File: config.mk
export PLATFORM = ihp-sg13g2
export DESIGN_NAME = mem_access_stage
export DESIGN_NICKNAME = d
export VERILOG_FILES = /design/src/rtl/mem_access_stage_pkg.sv /design/src/rtl/mem_access_stage_timeout_ctr.sv /design/src/rtl/mem_access_stage.sv
export SDC_FILE = /design/constraint.sdc
export NUM_CORES = 1
export LEC_CHECK = 0
export BUFFER_PORTS_ARGS = -buffer_cell sg13g2_buf_2
export CAP_MARGIN = 10
export CORE_MARGIN = 24
export CORE_UTILIZATION = 40
export DETAILED_ROUTE_END_ITERATION = 10
export PLACE_DENSITY = 0.66
export RECOVER_POWER = 100
export SYNTH_ARGS = -nofsm -noshare
export SYNTH_HDL_FRONTEND = slang
export SYNTH_SLANG_ARGS = --single-unit
File: constraint.sdc
create_clock -name clk -period 12.7 [get_ports clk]
set_input_delay 1.27 -clock clk [delete_from_list [all_inputs] [get_ports clk]]
set_output_delay 1.27 -clock clk [all_outputs]
set_load 0.02 [all_outputs]
File: src/rtl/mem_access_stage_pkg.sv
// Shared types for the memory-access pipeline stage: control word, memory op, FSM state.
package mem_access_stage_pkg;

    typedef enum logic [1:0] {
        MEM_OP_NONE = 2'd0,
        MEM_OP_LW   = 2'd1,
        MEM_OP_SW   = 2'd2
    } mem_op_t;

    typedef enum logic {
        IDLE   = 1'b0,
        ACCESS = 1'b1
    } mem_state_t;

    typedef struct packed {
        mem_op_t    mem_op;
        logic       reg_write;
        logic [4:0] rd;
    } f_dec_t;

    typedef struct packed {
        logic [31:0] pc;
        f_dec_t      f_dec;
    } instr_structure;

    function automatic logic is_mem_op(input mem_op_t op);
        return (op == MEM_OP_LW) || (op == MEM_OP_SW);
    endfunction

    // An aborted access is handed on as a store so write-back never writes rd.
    function automatic instr_structure suppress_wb(input instr_structure c);
        instr_structure r;
        r              = c;
        r.f_dec.mem_op = MEM_OP_SW;
        return r;
    endfunction

endpackage

File: src/rtl/mem_access_stage_timeout_ctr.sv
// Access watchdog: counts ACCESS cycles without ack and flags expiry (used with MEM_TIMEOUT_EN).
module mem_timeout_ctr #(
    parameter int unsigned LIMIT = 64
) (
    input  logic clk,
    input  logic rst,
    input  logic clear,
    input  logic tick,
    output logic expired
);
    localparam int unsigned CW = $clog2(LIMIT + 1);

    logic [CW-1:0] count;

    always_ff @(posedge clk or posedge rst) begin
        if (rst)
            count <= '0;
        else if (clear)
            count <= '0;
        else if (tick)
            count <= count + 1'b1;
    end

    // Fires during the LIMIT-th waiting cycle so the FSM leaves ACCESS on that edge.
    assign expired = tick && (count == CW'(LIMIT - 1));

endmodule

File: src/rtl/mem_access_stage.sv
// Memory stage between execute and write-back; LW/SW over a req/ack data-memory handshake.
// Optional access timeout is enabled by defining MEM_TIMEOUT_EN.
module mem_access_stage
    import mem_access_stage_pkg::*;
#(
    parameter int unsigned ADDR_W         = 32,
    parameter int unsigned TIMEOUT_CYCLES = 64
) (
    input  logic                clk,
    input  logic                rst,
    input  logic                done_in,
    input  logic [31:0]         alu_result_in,
    input  logic [31:0]         store_data_in,
    input  instr_structure      mem_iCont,
    output logic                stall_out,
    output logic                dmem_req,
    output logic                dmem_we,
    output logic [ADDR_W-1:0]   dmem_addr,
    output logic [31:0]         dmem_wdata,
    input  logic                dmem_ack,
    input  logic [31:0]         dmem_rdata,
    output logic [31:0]         lData,
    output logic [31:0]         result_fromALU,
    output instr_structure      wb_iCont,
    output logic                done_out,
    output logic                mem_err
);

    if (TIMEOUT_CYCLES < 1) begin : g_bad_timeout
        $error("TIMEOUT_CYCLES must be at least 1");
    end

    mem_state_t     state;
    logic [31:0]    alu_q;
    logic [31:0]    wdata_q;
    instr_structure cont_q;
    logic           accept_mem;
    logic           timeout_hit;

    assign accept_mem = (state == IDLE) && done_in && is_mem_op(mem_iCont.f_dec.mem_op);

`ifdef MEM_TIMEOUT_EN
    mem_timeout_ctr #(
        .LIMIT   (TIMEOUT_CYCLES)
    ) u_timeout (
        .clk     (clk),
        .rst     (rst),
        .clear   (accept_mem),
        .tick    ((state == ACCESS) && !dmem_ack),
        .expired (timeout_hit)
    );
`else
    assign timeout_hit = 1'b0;
`endif

    // Handshake outputs come straight from registered state, so reset drops dmem_req at once.
    assign stall_out  = (state == ACCESS);
    assign dmem_req   = (state == ACCESS);
    assign dmem_we    = (state == ACCESS) && (cont_q.f_dec.mem_op == MEM_OP_SW);
    assign dmem_addr  = {alu_q[ADDR_W-1:2], 2'b00};
    assign dmem_wdata = wdata_q;

    always_ff @(posedge clk or posedge rst) begin
        if (rst) begin
            state          <= IDLE;
            alu_q          <= '0;
            wdata_q        <= '0;
            cont_q         <= '0;
            lData          <= '0;
            result_fromALU <= '0;
            wb_iCont       <= '0;
            done_out       <= 1'b0;
            mem_err        <= 1'b0;
        end else begin
            // NOTE: pulse outputs default low each edge; non-blocking so every branch sees old state.
            done_out <= 1'b0;
            mem_err  <= 1'b0;
            case (state)
                IDLE: begin
                    if (done_in) begin
                        if (accept_mem) begin
                            alu_q   <= alu_result_in;
                            wdata_q <= store_data_in;
                            cont_q  <= mem_iCont;
                            state   <= ACCESS;
                        end else begin
                            result_fromALU <= alu_result_in;
                            wb_iCont       <= mem_iCont;
                            done_out       <= 1'b1;
                        end
                    end
                end
                ACCESS: begin
                    if (dmem_ack) begin
                        if (cont_q.f_dec.mem_op == MEM_OP_LW)
                            lData <= dmem_rdata;
                        result_fromALU <= alu_q;
                        wb_iCont       <= cont_q;
                        done_out       <= 1'b1;
                        state          <= IDLE;
                    end else if (timeout_hit) begin
                        result_fromALU <= alu_q;
                        wb_iCont       <= suppress_wb(cont_q);
                        done_out       <= 1'b1;
                        mem_err        <= 1'b1;
                        state          <= IDLE;
                    end
                end
                default: state <= IDLE;
            endcase
        end
    end

endmodule

# Word level (Yosys, flattened, before mapping)

Cells that the tools add are included.

Input port bits: 140
Logic and storage cells: 45
Output and inout bits: 173
Bits in registers: 210

Bitwise operators: 1
Mux-type cells: 16
Equal/unequal tests: 7
Reduce and logical (&&, ||, !) cells: 7

Operator list:

| operator                                             | count |
|---|---|
| 2-to-1 mux 40 bit                                    | 3 |
| 2-to-1 mux 32 bit                                    | 3 |
| one-hot mux 40 bit (2 select lines)                  | 1 |
| one-hot mux 32 bit (2 select lines)                  | 1 |
| AND reduction 3 bit                                  | 3 |
| 2-to-1 mux 1 bit                                     | 6 |
| != test 2 bit (second input constant)                | 3 |
| equality test 2 x 1 -> 1 bit (second input constant) | 2 |
| equality test 2 bit (second input constant)          | 2 |
| one-hot mux 1 bit (2 select lines)                   | 2 |
| logical AND 1 bit                                    | 3 |
| logical OR 1 bit                                     | 1 |
| inverter 1 bit                                       | 1 |

# Longest topological paths before layout

Depth after elaboration: 6
Depth in mapped cells: 7

# Worst setup path before layout

OpenSTA, ideal clock, no wires.

Kind: input -> register
From: in dmem_ack
To: reg lData[0]
Cell stages on the path: 5
Arrival: 1.905 ns
Library setup time: 0.122 ns
Required time: 12.578 ns
Path slack: 10.673 ns
Path through: nand2_2 -> buf_4 -> nor3_2 -> buf_8 -> mux2_1

Longest elaborated chain between the ends: 1

RTL lines:

| what                          | line                   | source |
|---|---|---|
| from (decl)                   | mem_access_stage.sv:20 | `input logic dmem_ack,` |
| AND reduction 3 bit (no line) | --                     |  |
| to (signal assigned)          | mem_access_stage.sv:96 | `lData <= dmem_rdata;` |
| to (decl)                     | mem_access_stage.sv:22 | `output logic [31:0] lData,` |

No other way between the ends.
A chain may end at the register's enable or synchronous reset.

# Final worst setup path

From: in dmem_ack
To: reg lData[24]

Same word-level chain as after synthesis.

==> summary.md <==
| Metric | Value |
|---|---|
| PnR worst setup slack | `9.82 ns` |
| CP Capture Type | `register` |
| Hold_ws | `0.295 ns` |
| Synth cell types | `22` |
| IO Port Bufs | `309` |
| Final setup vio count | `0` |
| Std cell rows | `52` |
| Gate power share | `19.5%` |
| Final Hold Viols | `0` |
| Top post-synthesis cells by count | `dfrbpq_1 (210), inv_1 (146), mux2_1 (136)` |
| CP Launch Type | `input port` |
| Number of fill cells in the layout | `2231` |
| Slew Limit Fails | `0` |
| Vias in the first global route | `6855` |
| Setup TNS | `0 ns` |
| Worst Hold Path Cells | `2` |
| Die area | `61700 sq um` |
| Area share of the largest cell type after synthesis | `64.0%` |
| Measured slew at the worst slew-check pin | `0.670 ns` |
| CTS Hold Bufs | `0` |
| Clock Latency Late Sink | `0.29 ns` |
| R2r setup slk | `10.51 ns` |
| CP Launch Point | `dmem_ack` |
| Worst slack, placed | `9.63 ns` |
| Skew final | `0.00527 ns` |
| Placed Instances | `1051` |
| Via Count | `6074` |
| Critical path class | `input port to register` |
| Max-fanout violation count | `0` |
| Initial Utilization | `40.9%` |
| Ant. Diodes | `0` |
| Pre-antenna DRT Iters | `4` |
| Core ar. | `39300 sq um` |
| Gr usage total | `7.50%` |
| Pint | `0.00172 W` |
| Peak VDD IR | `0.00138 V` |
| Total Nets Final | `1225` |
| Post-Syn Area | `16100 sq um` |
| Sw power | `0.000518 W` |
| Top-count cell post-synth | `dfrbpq_1` |
| Reg2reg path depth | `6` |
| Post-synth top area cell | `dfrbpq_1` |
| Post-Synthesis Cells | `728` |
| Routed len/inst | `33.3 microns` |
| Final Critical Period | `2.88 ns` |
| H-tree lvl count | `2` |
| Die width | `248 microns` |
| Status | `complete, no violations` |
| Post-CTS Setup Inserts | `0` |
| Clk buf depth | `3` |
| Clock transition at the registers of the reported paths | `0.03 ns` |
| Worst R2R End | `lData[24]$_DFFE_PP0P_` |
| Number of clock sinks | `210` |
| DRC viols | `0` |
| Clock Power Share | `24.4%` |
| Mapped Avg Cell Area | `22.1 sq um` |
| RSZ-0062 raised after global routing | `no` |
| Routed length on Metal2 | `17800 microns` |
| Switching fraction of total power | `23.1%` |
| Final period util | `22.7%` |
| Min-delay worst type | `register to register` |
| Metal4 WL | `148 microns` |
| Die height | `248 microns` |
| Share of cells above drive strength 1 | `15.9%` |
| Yosys warns | `1` |
| Hpwl dp | `29600 microns` |
| CTS resizes | `0` |
| Pwr dens | `113 nW/um^2` |
| Static leakage | `1350 nW` |
| Wire length on Metal3 | `18200 microns` |
| ANT nets after route | `0` |
| Ys flop type | `dfrbpq_1` |
| Flop pwr share | `56.1%` |
| CP arrival | `3.06 ns` |
| Initial antenna violation count | `0` |
| Yosys reg bits | `210` |
| Layout area overhead | `23.5%` |
| Data required time of the worst path | `12.87 ns` |
| IO Pins | `313` |
| CTS tree | `done` |
| Routability congestion estimate | `0.594` |
| Slew HR | `73.3%` |
| Max Cap Viol | `0` |
| Reg2reg start | `dmem_req$_DFF_PP0_` |
| Max Fclk | `347 MHz` |
| Seq/Total Area, Yosys | `64.0%` |
| Crit path to | `lData[24]$_DFFE_PP0P_` |
| Root Driver | `buf_8` |
| Initial DRC Count | `259` |
| Tap Count | `0` |
| Routed WL | `36100 microns` |
| Worst-path maximum fanout | `8` |
| CTS buffer count | `32` |
| Gr ovfl total | `0` |
| Largest net degree at the start of global routing | `9` |
| Top post-synthesis cells by area | `dfrbpq_1 (64%), mux2_1 (15%), a221oi_1 (6.5%)` |
| Fin cells | `1085` |
| Global-route wire length before repair | `52500 microns` |
| Vias per cell | `5.60` |
==> cell type report <==
| cell class | instances | area (sq um) | area share [%] |
|---|---|---|---|
| sequential | 210 | 10300 | 51.8 |
| multi-input combinational | 296 | 4200 | 21.1 |
| timing repair buffer | 396 | 3120 | 15.7 |
| clock buffer | 34 | 1430 | 7.22 |
| inverter | 146 | 795 | 4.00 |
| tie | 3 | 21.8 | 0.110 |
==> flip-flops by register name, indices dropped and copies added (netlist names) <==
signal,cells
result_fromALU,32
wb_iCont,40
done_out,1
cont_q,40
lData,32
dmem_req,1
alu_q,32
dmem_wdata,32
==> cell families after synthesis <==
| logic type | after synthesis | synth area share, % |
|---|---|---|
| multiplexers | 136 | 15.3 |
| AO/OA/AOI/OAI | 80 | 7.00 |
| AND/OR/NAND/NOR | 78 | 3.67 |
| flip-flops | 210 | 64.0 |
| XOR/XNOR | 2 | 0.181 |
| buffers and inverters | 221 | 9.76 |
| other | 1 | 0.0451 |
==> per-stage QoR <==
stage / power (W) / area (sq um) / utilization, %
after floorplan: 0.00154 / 16100 / -
after global placement: 0.00174 / 18800 / 47.7
after detailed placement: 0.00175 / 18800 / 47.7
after CTS: 0.00230 / 20200 / 51.3
after global routing: 0.00232 / 19900 / 50.5
final: 0.00224 / 19900 / 50.5
==> worst min-delay path by stage <==
stage	to	start	slack, ns
3_5_place_dp	wb_iCont[35]$_DFFE_PP0P_	wb_iCont[35]$_DFFE_PP0P_	0.29
4_1_cts	wb_iCont[35]$_DFFE_PP0P_	wb_iCont[35]$_DFFE_PP0P_	0.30
5_1_grt	wb_iCont[30]$_DFFE_PP0P_	wb_iCont[30]$_DFFE_PP0P_	0.30
3_3_place_gp	wb_iCont[17]$_DFFE_PP0P_	wb_iCont[17]$_DFFE_PP0P_	0.29
2_1_floorplan	result_fromALU[0]$_DFFE_PP0P_	alu_q[0]$_DFFE_PP0P_	0.29
6_report	wb_iCont[18]$_DFFE_PP0P_	wb_iCont[18]$_DFFE_PP0P_	0.29
==> metal layers <==
metal   track usage, %  share of wire, %
Metal3            13.5                50
Metal5               0                 0
Metal4          0.0631              0.41
Metal2            16.7                49
==> cells in the final DEF (no fill, tap or decap) <==
cell type  Yosys  layout
buf_16         0      29
xnor2_1        1       1
nor3_1         1       2
dfrbpq_1     210     210
a21oi_1        3       3
o21ai_1        3       3
and2_1         1       1
inv_1        146     146
nor2b_2        1       1
a21o_1         2       2
buf_1         42     259
nand2_1        1       2
mux2_1       136     136
nand2b_1       1       1
nor2_1        71      71
tielo          1       3
xor2_1         1       1
buf_2         20     137
buf_8         11       5
a221oi_1      72      72
==> critical path: stages <==
cell,delay (ns)
buf_1,0.12
nand2_1,0.30
nor3_1,0.62
buf_1,0.28
buf_1,0.25
mux2_1,0.21
==> power by group through the flow <==
stage               clock network (W)  registers, W  logic [W]
floorplan                           0       0.00135   0.000193
global placement                    0       0.00126   0.000479
detailed placement                  0       0.00127   0.000483
CTS                          0.000551       0.00126   0.000484
global route                 0.000574       0.00127   0.000476
finish                       0.000545       0.00126   0.000437
No activity file was read; power rests on OpenSTA's default activity.
